### config.mk
export PLATFORM = ihp-sg13g2
export DESIGN_NAME = jtag_scan_master_flat
export DESIGN_NICKNAME = d
export VERILOG_FILES = /design/src/rtl/jtag_scan_master_if.sv /design/src/rtl/jtag_scan_master.sv /design/src/flat_wrapper.sv
export SDC_FILE = /design/constraint.sdc
export NUM_CORES = 1
export LEC_CHECK = 0
export BUFFER_PORTS_ARGS = -buffer_cell sg13g2_buf_2
export CAP_MARGIN = 5
export CORE_AREA = 30 30 152 155
export CTS_CLUSTER_DIAMETER = 100
export DETAILED_ROUTE_END_ITERATION = 7
export DIE_AREA = 0 0 182 185
export GPL_TIMING_DRIVEN = 0
export HOLD_SLACK_MARGIN = 0.06
export PLACE_DENSITY = 0.88
export SYNTH_ARGS = -nofsm -noshare
export SYNTH_HDL_FRONTEND = slang
export SYNTH_SLANG_ARGS = --single-unit
### constraint.sdc
create_clock -name CLK -period 2.22 [get_ports CLK]
set_clock_uncertainty 0.2 [all_clocks]
set_input_delay 0.111 -clock CLK [delete_from_list [all_inputs] [get_ports CLK]]
set_output_delay 0.111 -clock CLK [all_outputs]
set_load 0.05 [all_outputs]
### src/rtl/jtag_scan_master_if.sv
// Control-side handshake for the JTAG scan master: request, scan data and status.
interface jtag_scan_master_if #(
  parameter int MAX_LEN = 32
);
  logic               Start;
  logic               Is_IR;
  logic [5:0]         Length;
  logic [MAX_LEN-1:0] Data_in;
  logic               Busy;
  logic               Done;
  logic [MAX_LEN-1:0] Data_out;

  modport master (
    output Start, Is_IR, Length, Data_in,
    input  Busy, Done, Data_out
  );

  modport slave (
    input  Start, Is_IR, Length, Data_in,
    output Busy, Done, Data_out
  );
endinterface

### src/rtl/jtag_scan_master.sv
// JTAG initiator: runs single IR/DR scans on a target TAP at CLK/2 and
// always parks the TAP in Run-Test/Idle between operations.
module jtag_scan_master #(
  parameter int MAX_LEN = 32
) (
  input  logic              CLK,
  input  logic              RST_n,
  jtag_scan_master_if.slave ctl,
  input  logic              TDO,
  output logic              TCK_out,
  output logic              TMS,
  output logic              TDI
);

  typedef enum logic [2:0] {INIT, IDLE, PRE, SHIFT, POST, FIN} state_t;

  state_t             state_q, state_n;
  logic [5:0]         cnt_q, cnt_n;
  logic [5:0]         len_q, len_n;
  logic               is_ir_q, is_ir_n;
  logic [MAX_LEN-1:0] din_q, din_n;
  logic [MAX_LEN-1:0] dout_q, dout_n;
  logic               tck_q, tck_n;
  logic               tms_q, tms_n;
  logic               tdi_q, tdi_n;
  logic               busy_q, busy_n;
  logic               done_q, done_n;
  logic               len_ok;
  logic [5:0]         pre_last;
  logic [5:0]         pre_ones;

  always_ff @(posedge CLK or negedge RST_n) begin
    if (!RST_n) begin
      state_q <= INIT;
      cnt_q   <= '0;
      len_q   <= '0;
      is_ir_q <= 1'b0;
      din_q   <= '0;
      dout_q  <= '0;
      tck_q   <= 1'b0;
      tms_q   <= 1'b1;
      tdi_q   <= 1'b0;
      busy_q  <= 1'b0;
      done_q  <= 1'b0;
    end else begin
      state_q <= state_n;
      cnt_q   <= cnt_n;
      len_q   <= len_n;
      is_ir_q <= is_ir_n;
      din_q   <= din_n;
      dout_q  <= dout_n;
      tck_q   <= tck_n;
      tms_q   <= tms_n;
      tdi_q   <= tdi_n;
      busy_q  <= busy_n;
      done_q  <= done_n;
    end
  end

  // Every TAP period is two CLKs: tck_q=0 edge raises TCK and samples TDO,
  // tck_q=1 edge drops TCK and moves TMS/TDI on to the next period.
  always_comb begin
    state_n  = state_q;
    cnt_n    = cnt_q;
    len_n    = len_q;
    is_ir_n  = is_ir_q;
    din_n    = din_q;
    dout_n   = dout_q;
    tck_n    = tck_q;
    tms_n    = tms_q;
    tdi_n    = tdi_q;
    busy_n   = busy_q;
    done_n   = 1'b0;
    len_ok   = (ctl.Length != 6'd0) && (int'(ctl.Length) <= MAX_LEN);
    pre_last = is_ir_q ? 6'd3 : 6'd2;
    pre_ones = is_ir_q ? 6'd2 : 6'd1;

    unique case (state_q)
      INIT: begin
        // Busy still low means this is the first CLK after reset: open period 0.
        if (!busy_q) begin
          busy_n = 1'b1;
        end else if (!tck_q) begin
          tck_n = 1'b1;
        end else begin
          tck_n = 1'b0;
          if (cnt_q == 6'd5) begin
            state_n = IDLE;
            busy_n  = 1'b0;
            cnt_n   = '0;
            tms_n   = 1'b0;
          end else begin
            cnt_n = cnt_q + 6'd1;
            tms_n = (cnt_q != 6'd4);
          end
        end
      end

      IDLE: begin
        tck_n = 1'b0;
        tms_n = 1'b0;
        if (ctl.Start && len_ok) begin
          state_n = PRE;
          is_ir_n = ctl.Is_IR;
          len_n   = ctl.Length;
          din_n   = ctl.Data_in;
          dout_n  = '0;
          busy_n  = 1'b1;
          cnt_n   = '0;
          tms_n   = 1'b1;
        end
      end

      PRE: begin
        if (!tck_q) begin
          tck_n = 1'b1;
        end else begin
          tck_n = 1'b0;
          if (cnt_q == pre_last) begin
            state_n = SHIFT;
            cnt_n   = '0;
            tms_n   = (len_q == 6'd1);
            tdi_n   = din_q[0];
          end else begin
            cnt_n = cnt_q + 6'd1;
            tms_n = ((cnt_q + 6'd1) < pre_ones);
          end
        end
      end

      SHIFT: begin
        if (!tck_q) begin
          tck_n  = 1'b1;
          dout_n = dout_q | ({{(MAX_LEN-1){1'b0}}, TDO} << cnt_q);
        end else begin
          tck_n = 1'b0;
          if (cnt_q == len_q - 6'd1) begin
            state_n = POST;
            cnt_n   = '0;
            tms_n   = 1'b1;
            tdi_n   = 1'b0;
          end else begin
            cnt_n = cnt_q + 6'd1;
            din_n = din_q >> 1;
            tdi_n = din_q[1];
            tms_n = ((cnt_q + 6'd2) == len_q);
          end
        end
      end

      POST: begin
        if (!tck_q) begin
          tck_n = 1'b1;
        end else begin
          tck_n = 1'b0;
          tms_n = 1'b0;
          if (cnt_q == 6'd0) begin
            cnt_n = 6'd1;
          end else begin
            state_n = FIN;
            cnt_n   = '0;
            busy_n  = 1'b0;
            done_n  = 1'b1;
          end
        end
      end

      FIN: begin
        state_n = IDLE;
      end

      default: begin
        state_n = IDLE;
        busy_n  = 1'b0;
        tck_n   = 1'b0;
      end
    endcase
  end

  assign TCK_out      = tck_q;
  assign TMS          = tms_q;
  assign TDI          = tdi_q;
  assign ctl.Busy     = busy_q;
  assign ctl.Done     = done_q;
  assign ctl.Data_out = dout_q;

endmodule
### src/flat_wrapper.sv
// flat-port wrapper written by rule: the top's interface ports become plain ports
module jtag_scan_master_flat 
#(
  parameter int MAX_LEN = 32
)
  (CLK, RST_n, TDO, TCK_out, TMS, TDI, ctl_Start, ctl_Is_IR, ctl_Length, ctl_Data_in, ctl_Busy, ctl_Done, ctl_Data_out);
  jtag_scan_master_if #(.MAX_LEN(MAX_LEN)) ctl_i ();
  input  logic CLK;
  input  logic RST_n;
  input  logic TDO;
  output logic TCK_out;
  output logic TMS;
  output logic TDI;
  input wire logic [$bits(ctl_i.Start)-1:0] ctl_Start;
  input wire logic [$bits(ctl_i.Is_IR)-1:0] ctl_Is_IR;
  input wire logic [$bits(ctl_i.Length)-1:0] ctl_Length;
  input wire logic [$bits(ctl_i.Data_in)-1:0] ctl_Data_in;
  output wire logic [$bits(ctl_i.Busy)-1:0] ctl_Busy;
  output wire logic [$bits(ctl_i.Done)-1:0] ctl_Done;
  output wire logic [$bits(ctl_i.Data_out)-1:0] ctl_Data_out;
  assign ctl_i.Start = ctl_Start;
  assign ctl_i.Is_IR = ctl_Is_IR;
  assign ctl_i.Length = ctl_Length;
  assign ctl_i.Data_in = ctl_Data_in;
  assign ctl_Busy = ctl_i.Busy;
  assign ctl_Done = ctl_i.Done;
  assign ctl_Data_out = ctl_i.Data_out;
  jtag_scan_master #(.MAX_LEN(MAX_LEN)) u_core (.CLK(CLK), .RST_n(RST_n), .ctl(ctl_i), .TDO(TDO), .TCK_out(TCK_out), .TMS(TMS), .TDI(TDI));
endmodule
# Word level (Yosys, flattened, before mapping)

Index checks and enable logic that the tools add are counted.

Add/sub/neg operators: 3
$mul: 0
Divide/modulo/power cells: 0
Order comparisons: 2
Equality and inequality tests: 23
Shift operators: 1
Multiplexer cells: 59
Bitwise gates (word level): 3
Reductions and logical operators: 19

Operators by type and width:

| kind                  | count |
|---|---|
| $mux W32              | 5 |
| $pmux W32 S2          | 2 |
| $mux W6               | 9 |
| $or A32 B32 Y32       | 1 |
| $shl A1 B6 Y32        | 1 |
| $mux W3               | 10 |
| $pmux W6 S5           | 1 |
| $mux W1               | 26 |
| $eq A6 B6 Y1          | 3 |
| $ne A2 B1 Y1 const B  | 9 |
| $pmux W3 S5           | 1 |
| $reduce_and A4 Y1     | 3 |
| $reduce_and A10 Y1    | 1 |
| $reduce_and A7 Y1     | 1 |
| $add A6 B1 Y6 const B | 1 |
| $add A6 B2 Y6 const B | 1 |
| $eq A3 B2 Y1 const B  | 2 |
| $eq A3 B3 Y1 const B  | 2 |
| $eq A6 B1 Y1 const B  | 1 |
| $eq A6 B3 Y1 const B  | 1 |
| $le A6 B6 Y1 const B  | 1 |
| $logic_not A6 Y1      | 1 |
| $lt A6 B6 Y1          | 1 |
| $ne A2 B2 Y1 const B  | 3 |
| other kinds (18)      | 23 |

Bits in registers: 85
Bits in latches: 0
RAM bits: 0
Bits in read-only memories: 0
Bits of input ports: 43
Output and inout port bits: 37
Word-level logic and storage cells: 121
Memories kept: 0

# Logic depth before layout (Yosys ltp)

Gate-level depths: netlist (run 1).

Word-level depth: 5
Depth in mapped cells: 11
Gate-level depth less buffers: 7

# Worst setup path before layout (run 1)

OpenSTA, ideal clock, no wires.

Path type: register to register
From: register u_core.cnt_q[5]
To: register u_core.din_q[30]
Library setup time: 0.122 ns
Arrival time: 1.371 ns
Data required time: 1.898 ns
Slack: 0.527 ns
Cell stages (with the launch flop): 12
Path buffers: 4
Cells stage by stage: dfrbpq_1 -> buf_16 -> xor2_1 -> nor2_2 -> a221oi_1 -> or3_1 -> buf_8 -> nand2_2 -> o21ai_1 -> buf_8 -> buf_16 -> mux2_1

Longest elaborated chain between the ends: 3

Ends and longest elaborated chain:

| item                               | line                    | RTL |
|---|---|---|
| start: declaration                 | jtag_scan_master.sv:18  | `logic [5:0] cnt_q, cnt_n;` |
| start signal: assignment           | jtag_scan_master.sv:47  | `cnt_q <= cnt_n;` |
| $eq A6 B6 Y1                       | jtag_scan_master.sv:137 | `if (cnt_q == len_q - 6'd1) begin` |
| $ne A2 B2 Y1 (no source line)      | --                      |  |
| $reduce_and A4 Y1 (no source line) | --                      |  |
| end signal: assignment             | jtag_scan_master.sv:50  | `din_q <= din_n;` |
| end: declaration                   | jtag_scan_master.sv:21  | `logic [MAX_LEN-1:0] din_q, din_n;` |

Every way passes these cells.
A chain may end at the register's enable or synchronous reset.

# Final worst setup path (run 1)

From: register u_core.cnt_q[5]
To: register u_core.din_q[1]

The elaborated chain is that of the path after synthesis.

==> Implementation_results.wiki, run 1 <==
{| class="wikitable"
! Metric !! Value
|-
| Data arrival, critical path || 2.16 ns
|-
| Metal4 WL post-DR || 1069 um
|-
| Average cell area after synthesis || 18.81 sq um
|-
| Rows || 33
|-
| Slowest library cell on the worst path || dfrbpq_2
|-
| Initial Util || 54.38%
|-
| PwrDens || 637.7 nW/um^2
|-
| Count of buffer and inverter cells on the critical path || 7
|-
| Routed wire per std cell || 29.26 um
|-
| Startpoint kind of the worst setup timing path || register
|-
| Highest fanout seen on the critical path || 8
|-
| Largest cells by area after synthesis || dfrbpq_1, mux2_1, o21ai_1, nand2_1, buf_16
|-
| Slew Limit Headroom || 89.84%
|-
| Length of the first detailed-routing pass in iterations || 5
|-
| CP Depth || 14
|-
| Post-route antenna net violation count || 0
|-
| Worst EP required || 2.23 ns
|-
| Total design power || 0.006671 W
|-
| Area enclosed by the die boundary || 33,670 sq um
|-
| End of the critical path || u_core.din_q[1]
|-
| Worst flop-to-flop path endpoint || u_core.din_q[1]
|-
| Largest stage delay on the critical path || 0.20 ns
|-
| Max VDD drop || 0.01031 V
|-
| Violated checks || fanout limit
|-
| Leakage power || 381.0 nW
|-
| Flops & latches, synth || 85
|-
| Worst min path class || register to register
|-
| Commonest cells after routing, fill and taps aside || buf_2, dfrbpq_1, mux2_1
|-
| Sum Neg Setup Slack || 0 ns
|-
| Die Span Y || 185 um
|-
| Cells after DPL || 554
|-
| Number of global-route vias before repair || 4,143
|-
| Antenna violations before repair || 0
|-
| Number of top-level design ports || 80
|-
| Number of endpoints failing setup at the final stage || 0
|-
| Post-route fraction of the period consumed by the critical path || 96.65%
|-
| Number of warnings issued by yosys || 1
|-
| DRT Metal2 WL || 9996 um
|-
| Core Util, Final || 69.05%
|-
| Clock slew at reported path FFs || 0.04 ns
|-
| Final Instance Count excl. Fillers || 634
|-
| Crit path launch || u_core.cnt_q[5]
|-
| Post-synthesis cell area || 8237 sq um
|-
| TritonCTS buffer count || 17
|-
| Residual DRC || 0
|-
| Status || complete, but fails checks
|-
| Number of vias after detailed routing || 3,997
|-
| Type of the worst setup path || register to register
|-
| Number of hold-slack violations in the final timing report || 0
|-
| Yosys top cell by area || dfrbpq_1
|-
| Post-Syn Nets || 481
|-
| Register-to-register path setup slack || 0.07 ns
|-
| Time the worst path needs with I/O delays and setup || 2.146 ns
|-
| Count of final max-slew check failures || 0
|-
| Core area || 15,150 sq um
|-
| Syn-to-layout area delta || 26.98%
|-
| Final WL || 18,550 um
|-
| Detailed-route vias per instance || 6.304
|-
| Number of buffers added on ports || 79
|-
| Total Routing Usage GR || 7.368%
|-
| Fraction of synthesized cell area taken by the top area cell type || 50.55%
|-
| Maximum number of pins on one net before global-route repair || 17
|-
| Leading cell type in the layout, fill and taps excluded || buf_2
|-
| Clock tree root driver cell || buf_4
|-
| Ratio of cells with drive above 1 in the final layout || 19.87%
|-
| Highest Signal Layer || Metal5
|-
| Register-to-Register Path Depth || 14
|-
| Fraction of the yosys area taken by sequential cells || 50.55%
|-
| Clk buf depth || 2
|-
| Gp weighted congestion || 0.5225
|-
| Clock sink count || 85
|-
| Initial drt markers || 281
|-
| Transition time at the pin with the least slew margin || 0.2548 ns
|-
| Nets || 668
|-
| Predominant post-synthesis flop cell || dfrbpq_1
|-
| Critical Path End Type || register
|-
| Number of max-capacitance violations reported || 0
|-
| Clock tree from TritonCTS || done
|-
| Routed wl Metal3 || 7303 um
|-
| Total gr overflow || 0
|-
| Critical Path, Cell by Cell || buf_16 > buf_4 > xor2_1 > buf_1 > nor2_2 > a221oi_1 > or3_1 > buf_8 > nand2_2 > o21ai_1 > buf_8 > buf_16 > buf_2 > mux2_1
|-
| Filler Cells Inserted || 672
|-
| DP HPWL || 13,570 um
|-
| Later-pin clock latency in the skew report || 0.33 ns
|-
| Horiz. Die Dim || 182 um
|-
| R2R Path Start || u_core.cnt_q[5]
|-
| CTS HTree Levels || 4
|-
| Distinct cell type count after synthesis || 35
|-
| Wire length of the first global-routing pass || 28,270 um
|-
| Maximum clock frequency || 0.4660 GHz
|-
| Tap cell instance count || 0
|-
| Ant. Diodes || 0
|-
| Synthesized netlist cell count || 438
|-
| Number of max-fanout violations in the final report || 1
|-
| Top cell family by delay on the critical path || buffers and inverters
|}
==> layer usage <==
layer	GRT usage (%)	up-vias
Metal5	0.1031	-
Metal4	0.2132	16
Metal3	10.81	178
Metal2	19.41	1827
Metal1	-	1976
==> Yosys cell counts, types with 4 or more instances <==
cell and instances:
dfrbpq_1 85, mux2_1 70, nand2_1 58, o21ai_1 48
buf_1 19, nor2_1 16, a21o_1 12, nor2b_1 11
inv_1 10, nand3_1 10, nand2b_1 9, a21oi_1 8
xnor2_1 8, and2_1 7, nand3b_1 7, a221oi_1 6
buf_2 6, a22oi_1 5, nor3_1 5, nor4_1 5
buf_16 4
==> how the worst min path moves through the flow <==
stage                     cells past startpoint                       to                     from  slack (ns)
after CTS                                     2   u_core.ctl.Data_out[0]   u_core.ctl.Data_out[0]        0.09
final                                         2   u_core.ctl.Data_out[2]   u_core.ctl.Data_out[2]        0.09
after floorplan                               0           u_core.TCK_out                    RST_n       0.008
after detailed placement                      2   u_core.ctl.Data_out[2]   u_core.ctl.Data_out[2]        0.08
after global placement                        2  u_core.ctl.Data_out[20]  u_core.ctl.Data_out[20]        0.07
after global routing                          2   u_core.ctl.Data_out[2]   u_core.ctl.Data_out[2]         0.1
==> worst register-to-register path: stages, from the launching register on <==
cell and delay, ns:
dfrbpq_2 0.20, buf_16 0.07, buf_4 0.10, xor2_1 0.14, buf_1 0.12, nor2_2 0.05
a221oi_1 0.16, or3_1 0.14, buf_8 0.08, nand2_2 0.05, o21ai_1 0.15, buf_8 0.14
buf_16 0.08, buf_2 0.14, mux2_1 0.19
==> logic make-up after synthesis <==
family	after synthesis	synth area share, %
flops	85	50.55
simple gates	148	15.86
mux	70	15.42
buf+inv	45	6.498
xor+xnor	10	1.762
compound gates	80	9.910
==> through the flow <==
step	instance area [sq um]	hold slack, ns	setup WS (ns)
2_1_floorplan	8237	0.008008	0.5271
3_3_place_gp	8954	0.07102	0.3956
3_5_place_dp	9223	0.07567	-0.1368
4_1_cts	10430	0.08626	0.02422
5_1_grt	10460	0.09987	-0.01522
6_report	10460	0.08671	0.07430
==> repair_timing <==
item,4_1_cts,5_1_grt
pin swaps,2,5
endpoints found under the hold margin,55,0
setup buffers,9,3
setup endpoints to repair,24,24
gates resized for setup,4,5
hold buffers,42,0
==> flip-flops by register name, indices dropped and copies added (netlist names) <==
| register | count |
|---|---|
| u_core.ctl.Data_out | 32 |
| u_core.din_q | 32 |
| u_core.cnt_q | 6 |
| u_core.len_q | 6 |
| u_core.state_q | 3 |
| u_core.TCK_out | 1 |
| u_core.TDI | 1 |
| u_core.TMS | 1 |
| u_core.ctl.Busy | 1 |
| u_core.ctl.Done | 1 |
| u_core.is_ir_q | 1 |
==> where the power goes <==
| part | total [W] | internal [W] | switching (W) |
|---|---|---|---|
| logic | 0.00271 | 0.00140 | 0.00130 |
| clock network | 0.000972 | 0.000558 | 0.000413 |
| registers | 0.00299 | 0.00279 | 0.000202 |
| total | 0.00667 | 0.00475 | 0.00192 |
==> cell type report <==
type / instances / area, sq um / share of cell area (%)
Sequential cell: 85 / 4166 / 39.83
Multi-Input combinational cell: 308 / 3538 / 33.82
Clock buffer: 17 / 391.9 / 3.747
Buffer: 34 / 473.6 / 4.527
Inverter: 11 / 61.69 / 0.5898
Timing Repair Buffer: 168 / 1769 / 16.91
Clock inverter: 11 / 59.88 / 0.5724
Note: power is estimated with default switching activity, not from simulation.
==> inputs of run 2 (changes only) <==
--- a/config.mk
+++ b/config.mk
@@ -16,2 +16,3 @@
 export PLACE_DENSITY = 0.88
+export SLEW_MARGIN = 20
 export SYNTH_ARGS = -nofsm -noshare
==> constraint.sdc (replaced) <==
create_clock -name CLK -period 2.22 [get_ports CLK]
set_clock_uncertainty 0.2 [all_clocks]
set_input_delay 0.444 -clock CLK [delete_from_list [all_inputs] [get_ports CLK]]
set_output_delay 0.444 -clock CLK [all_outputs]
set_load 0.05 [all_outputs]
==> Implementation_results.wiki, run 2 (same netlist as run 1, synthesis figures left out) <==
{| class="wikitable"
! Metric !! Value
|-
| Total Routing Usage GR || 6.864% (-0.50 points)
|-
| Time the worst path needs with I/O delays and setup || 2.154 ns (+0.008229 ns)
|-
| Rows || 33 (unchanged)
|-
| Clock slew at reported path FFs || 0.03 ns (about the same)
|-
| Post-route antenna net violation count || 0 (unchanged)
|-
| Maximum number of pins on one net before global-route repair || 17 (unchanged)
|-
| Detailed-route vias per instance || 6.334 (+0.48%)
|-
| Gp weighted congestion || 0.5225 (unchanged)
|-
| Setup WS post-layout || 0.06607 ns (-0.008229 ns)
|-
| Maximum clock frequency || 0.4643 GHz (-0.38%)
|-
| Critical Path End Type || register
|-
| DRT Metal2 WL || 9258 um (-7.4%)
|-
| Number of vias after detailed routing || 3,750 (-6.2%)
|-
| Critical Path, Cell by Cell || buf_16 > buf_4 > xor2_1 > buf_1 > nor2_2 > a221oi_1 > or3_1 > buf_8 > nand2_2 > o21ai_1 > buf_8 > buf_16 > buf_2 > mux2_1
|-
| Worst min path class || register to register
|-
| Sum Neg Setup Slack || 0 ns (unchanged)
|-
| Initial Util || 54.38% (unchanged)
|-
| Total design power || 0.006559 W (-1.7%)
|-
| Number of endpoints failing setup at the final stage || 0 (unchanged)
|-
| Metal4 WL post-DR || 734 um (-31%)
|-
| DP HPWL || 13,570 um (unchanged)
|-
| Area enclosed by the die boundary || 33,670 sq um (unchanged)
|-
| Number of top-level design ports || 80 (unchanged)
|-
| Filler Cells Inserted || 753 (+12%)
|-
| Worst EP required || 2.23 ns (about the same)
|-
| Length of the first detailed-routing pass in iterations || 4 (-1)
|-
| Die Span Y || 185 um (unchanged)
|-
| Violated checks || fanout limit
|-
| Commonest cells after routing, fill and taps aside || buf_2, dfrbpq_1, mux2_1
|-
| Largest stage delay on the critical path || 0.20 ns (about the same)
|-
| Transition time at the pin with the least slew margin || 0.2402 ns (-0.01459 ns)
|-
| Number of global-route vias before repair || 3,914 (-5.5%)
|-
| Wire length of the first global-routing pass || 26,410 um (-6.6%)
|-
| Total gr overflow || 0 (unchanged)
|-
| Number of max-capacitance violations reported || 0 (unchanged)
|-
| Slowest library cell on the worst path || dfrbpq_2
|-
| Clock tree root driver cell || buf_4
|-
| PwrDens || 671.1 nW/um^2 (+5.2%)
|-
| Number of buffers added on ports || 79 (unchanged)
|-
| Number of max-fanout violations in the final report || 1 (unchanged)
|-
| Ratio of cells with drive above 1 in the final layout || 21.28% (+1.4 points)
|-
| Antenna violations before repair || 0 (unchanged)
|-
| Routed wl Metal3 || 7168 um (-1.8%)
|-
| Cell area reported after detailed placement || 9223 sq um (unchanged)
|-
| Final WL || 17,240 um (-7.1%)
|-
| Core area || 15,150 sq um (unchanged)
|-
| Type of the worst setup path || register to register
|-
| Count of final max-slew check failures || 0 (unchanged)
|-
| Top cell family by delay on the critical path || buffers and inverters
|-
| Ant. Diodes || 0 (unchanged)
|-
| Horiz. Die Dim || 182 um (unchanged)
|-
| Clock sink count || 85 (unchanged)
|-
| TritonCTS buffer count || 17 (unchanged)
|-
| Post-Place Setup Slack || -0.1368 ns (unchanged)
|-
| Clk buf depth || 2 (unchanged)
|-
| Tap cell instance count || 0 (unchanged)
|-
| Startpoint kind of the worst setup timing path || register
|-
| Leading cell type in the layout, fill and taps excluded || buf_2
|-
| Later-pin clock latency in the skew report || 0.33 ns (about the same)
|-
| Number of hold-slack violations in the final timing report || 0 (unchanged)
|-
| Status || complete, but fails checks
|-
| Residual DRC || 0 (unchanged)
|-
| Leakage power || 401.0 nW (+5.3%)
|-
| Post-route fraction of the period consumed by the critical path || 97.02% (+0.37 points)
|-
| Highest fanout seen on the critical path || 8 (unchanged)
|-
| Initial drt markers || 170 (-40%)
|-
| CTS HTree Levels || 4 (unchanged)
|-
| Count of buffer and inverter cells on the critical path || 7 (unchanged)
|-
| Max VDD drop || 0.008349 V (-19%)
|-
| Routed wire per std cell || 29.11 um (-0.51%)
|-
| Nets || 626 (-6.3%)
|-
| Final design instance area without fill || 9774 sq um (-6.6%)
|-
| Slew Limit Headroom || 90.42% (+0.58 points)
|-
| Clock tree from TritonCTS || done
|-
| Data arrival, critical path || 2.17 ns (about the same)
|-
| Syn-to-layout area delta || 18.66%
|}
-- run 2: per-layer routing --
layer / GRT usage [%] / vias up / part of all wire, %
Metal1: - / 1888 / -
Metal2: 17.87 / 1734 / 54
Metal3: 10.44 / 121 / 42
Metal4: 0 / 7 / 4.3
Metal5: 0.04126 / - / 0.42
-- run 2: where the power goes --
part           switching, W  internal (W)
Combinational       0.00125       0.00136
Sequential         0.000187       0.00279
Clock              0.000407      0.000558
Total               0.00185       0.00471
-- run 2: area by class of cell --
type,instances,area (sq um),share of cell area (%)
Clock inverter,11,59.88,0.6126
Timing Repair Buffer,126,1083,11.08
Inverter,11,61.69,0.6311
Multi-Input combinational cell,308,3538,36.20
Sequential cell,85,4166,42.62
Clock buffer,17,391.9,4.010
Buffer,34,473.6,4.845
-- run 2: worst paths after layout --
path	startpoint	endpoint	slack (ns)	depth (start not counted)
worst min register to register	u_core.ctl.Data_out[2]	u_core.ctl.Data_out[2]	0.09	2
worst max register to register	u_core.cnt_q[5]	u_core.din_q[26]	0.07	14
min in group asynchronous	RST_n	u_core.ctl.Data_out[27]	0.44	3
max in group asynchronous	RST_n	u_core.ctl.Data_out[23]	0.83	5
worst min-delay path	u_core.ctl.Data_out[2]	u_core.ctl.Data_out[2]	0.09	2
worst max-delay path	u_core.cnt_q[5]	u_core.din_q[26]	0.07	14
-- run 2: metrics by stage --
stage / hold WS [ns] / std cells / utilization [%]
6_report: 0.08603 / 592 / 64.52
3_3_place_gp: 0.07102 / 517 / 59.11
2_1_floorplan: 0.08123 / 438 / -
4_1_cts: 0.08028 / 591 / 64.34
3_5_place_dp: 0.07567 / 554 / 60.88
5_1_grt: 0.08276 / 592 / 64.52
-- run 2: tightest hold or removal path, delay by kind of cell (launching register included) --
family / cells / cell delay [ns]
flops: 1 / 0.18
compound gates: 1 / 0.04
simple gates: 1 / 0.04
-- run 2: what timing repair did --
action                                 CTS  global route
setup endpoints to repair               24            24
pin swaps                                2             5
endpoints found under the hold margin    0             0
gates resized for setup                  4             5
hold buffers                             0             0
setup buffers                            9             2
==> inputs of run 3 (changes only) <==
--- a/config.mk
+++ b/config.mk
@@ -10,2 +10,3 @@
 export CORE_AREA = 30 30 152 155
+export CTS_BUF_LIST = sg13g2_buf_8 sg13g2_buf_16
 export CTS_CLUSTER_DIAMETER = 100
@@ -13,2 +14,3 @@
 export DIE_AREA = 0 0 182 185
+export GPL_ROUTABILITY_DRIVEN = 0
 export GPL_TIMING_DRIVEN = 0
==> constraint.sdc (replaced) <==
create_clock -name CLK -period 2.22 [get_ports CLK]
set_clock_uncertainty 0.2 [all_clocks]
set_input_delay 0.111 -clock CLK [delete_from_list [all_inputs] [get_ports CLK]]
set_output_delay 0.111 -clock CLK [all_outputs]
set_load 0.05 [all_outputs]
==> Implementation_results.wiki, run 3 (same netlist as run 1, synthesis figures left out) <==
{| class="wikitable"
! Metric !! Value
|-
| Status || complete, but fails checks
|-
| Violated checks || fanout limit
|-
| Transition time at the pin with the least slew margin || 0.2804 ns (+0.04022 ns)
|-
| Count of final max-slew check failures || 0 (unchanged)
|-
| Type of the worst setup path || register to register
|-
| PwrDens || 678.3 nW/um^2 (+1.1%)
|-
| Leakage power || 373.9 nW (-6.7%)
|-
| Length of the first detailed-routing pass in iterations || 4 (unchanged)
|-
| Leading cell type in the layout, fill and taps excluded || buf_2
|-
| Final design instance area without fill || 10,800 sq um (+11%)
|-
| DRT Metal2 WL || 10,430 um (+13%)
|-
| TritonCTS buffer count || 17 (unchanged)
|-
| Maximum clock frequency || 0.4612 GHz (-0.66%)
|-
| Rows || 33 (unchanged)
|-
| Critical Path, Cell by Cell || buf_16 > buf_2 > xor2_1 > buf_1 > nor3_1 > a221oi_1 > or3_1 > buf_8 > nand2_2 > o21ai_1 > buf_8 > buf_16 > buf_4 > mux2_1
|-
| Routed wire per std cell || 30.56 um (+5.0%)
|-
| Sum Neg Setup Slack || 0 ns (unchanged)
|-
| Area of the multi-input gates || 3538 sq um (unchanged)
|-
| Core Util, Final || 71.31% (+6.8 points)
|-
| Worst min path class || register to register
|-
| CTS HTree Levels || 4 (unchanged)
|-
| Max VDD drop || 0.02555 V (+210%)
|-
| Total gr overflow || 0 (unchanged)
|-
| Slowest library cell on the worst path || dfrbpq_2
|-
| Comb pwr share || 37.3% (-2.6 points)
|-
| Clock tree from TritonCTS || done
|-
| Number of vias after detailed routing || 4,095 (+9.2%)
|-
| Metal4 WL post-DR || 1245 um (+70%)
|-
| Wire length of the first global-routing pass || 29,280 um (+11%)
|-
| Clock sink count || 85 (unchanged)
|-
| Startpoint kind of the worst setup timing path || register
|-
| Post-route worst hold slack || 0.08367 ns (-0.002359 ns)
|-
| Number of buffers added on ports || 79 (unchanged)
|-
| Slew Limit Headroom || 88.82% (-1.6 points)
|-
| Critical Path End Type || register
|-
| Die Span Y || 185 um (unchanged)
|-
| Clk buf depth || 2 (unchanged)
|-
| Core area || 15,150 sq um (unchanged)
|-
| Maximum number of pins on one net before global-route repair || 17 (unchanged)
|-
| Tap cell instance count || 0 (unchanged)
|-
| Number of endpoints failing setup at the final stage || 0 (unchanged)
|-
| Part of the total power dissipated in sequential elements || 40.9% (-4.5 points)
|-
| Largest stage delay on the critical path || 0.20 ns (about the same)
|-
| Number of max-capacitance violations reported || 0 (unchanged)
|-
| Proportion of total power due to net switching || 27.78% (-0.38 points)
|-
| Number of hold-slack violations in the final timing report || 0 (unchanged)
|-
| Routed wl Metal3 || 7587 um (+5.8%)
|-
| Final Instance Count excl. Fillers || 633 (+6.9%)
|-
| Commonest cells after routing, fill and taps aside || buf_2, dfrbpq_1, mux2_1
|-
| Post-route fraction of the period consumed by the critical path || 97.66% (+0.64 points)
|-
| Detailed-route vias per instance || 6.469 (+2.1%)
|-
| Number of top-level design ports || 80 (unchanged)
|-
| Internal Power || 0.005292 W (+12%)
|-
| Initial Util || 54.38% (unchanged)
|-
| Syn-to-layout area delta || 31.14%
|-
| Time the worst path needs with I/O delays and setup || 2.168 ns (+0.01420 ns)
|-
| Filler Cells Inserted || 639 (-15%)
|-
| Area enclosed by the die boundary || 33,670 sq um (unchanged)
|-
| DP HPWL || 13,570 um (unchanged)
|-
| Clock share of power || 21.8% (+7.1 points)
|-
| Later-pin clock latency in the skew report || 0.29 ns (-0.04 ns)
|-
| Net switching power || 0.002035 W (+10%)
|-
| Number of global-route vias before repair || 4,160 (+6.3%)
|-
| Cell area reported after detailed placement || 9223 sq um (unchanged)
|-
| Register-to-register path setup slack || 0.05 ns (about the same)
|-
| Cells after DPL || 554 (unchanged)
|-
| Clock slew at reported path FFs || 0.03 ns (about the same)
|-
| Initial drt markers || 308 (+81%)
|-
| Ratio of cells with drive above 1 in the final layout || 20.06% (-1.2 points)
|-
| Antenna violations before repair || 0 (unchanged)
|-
| Data arrival, critical path || 2.14 ns (-0.03 ns)
|-
| Register Area || 4166 sq um (unchanged)
|-
| Total Routing Usage GR || 7.707% (+0.84 points)
|-
| Ant. Diodes || 0 (unchanged)
|-
| Worst EP required || 2.19 ns (-0.04 ns)
|-
| Final WL || 19,340 um (+12%)
|-
| Horiz. Die Dim || 182 um (unchanged)
|-
| Clock tree root driver cell || buf_8
|-
| Number of max-fanout violations in the final report || 1 (unchanged)
|-
| Highest Signal Layer || Metal5
|-
| Highest fanout seen on the critical path || 8 (unchanged)
|-
| Post-route antenna net violation count || 0 (unchanged)
|-
| Nets || 667 (+6.5%)
|-
| Residual DRC || 0 (unchanged)
|}
-- run 3: path summary, 6_finish.rpt --
path | startpoint | endpoint | cells after the start
max | u_core.cnt_q[5] | u_core.din_q[15] | 14
max reg2reg | u_core.cnt_q[5] | u_core.din_q[15] | 14
min | u_core.ctl.Data_out[2] | u_core.ctl.Data_out[2] | 2
min in group asynchronous | RST_n | u_core.ctl.Data_out[27] | 3
max in group asynchronous | RST_n | u_core.ctl.Data_out[11] | 5
min reg2reg | u_core.ctl.Data_out[2] | u_core.ctl.Data_out[2] | 2
-- run 3: worst max-delay path, delay by kind of cell (launching register included) --
| family | cells | cell delay, ns |
|---|---|---|
| buffers and inverters | 7 | 0.74 |
| AOI/OAI and AO/OA | 2 | 0.30 |
| and+or+nand+nor | 3 | 0.25 |
| DFF | 1 | 0.20 |
| xor gates and xnor gates | 1 | 0.20 |
| muxes | 1 | 0.18 |
-- run 3: final cells by class --
type | count | share of cell area (%)
Buffer | 34 | 4.384
Clock buffer | 17 | 6.937
Clock inverter | 11 | 0.5543
Inverter | 11 | 0.5710
Multi-Input combinational cell | 308 | 32.75
Sequential cell | 85 | 38.56
Timing Repair Buffer | 167 | 16.24
-- run 3: through the flow --
| stage | power [W] | worst slack (ns) |
|---|---|---|
| 2_1_floorplan | 0.004903 | 0.5271 |
| 3_3_place_gp | 0.005303 | 0.3956 |
| 3_5_place_dp | 0.005491 | -0.1368 |
| 4_1_cts | 0.007225 | 0.03083 |
| 5_1_grt | 0.007621 | -0.01019 |
| 6_report | 0.007327 | 0.05187 |
-- run 3: what timing repair did --
item / 4_1_cts / 5_1_grt
hold endpoints to repair: 43 / 0
setup buffers: 8 / 3
resized for setup: 4 / 6
cloned: 0 / 0
pin swaps: 2 / 5
endpoints found under the setup margin: 24 / 24
hold buffers: 41 / 0
-- run 3: routing by layer --
layer	vias to the layer above	track usage (%)
Metal1	1979	-
Metal4	6	0.4931
Metal3	189	10.83
Metal5	-	0
Metal2	1921	20.79
-- run 3: power by group through the flow --
stage	clock network [W]	logic, W	registers (W)
after global routing	0.00166	0.00292	0.00304
after detailed placement	0	0.00249	0.00300
after CTS	0.00160	0.00264	0.00299
final	0.00160	0.00274	0.00299
after global placement	0	0.00232	0.00298
after floorplan	0	0.00184	0.00306
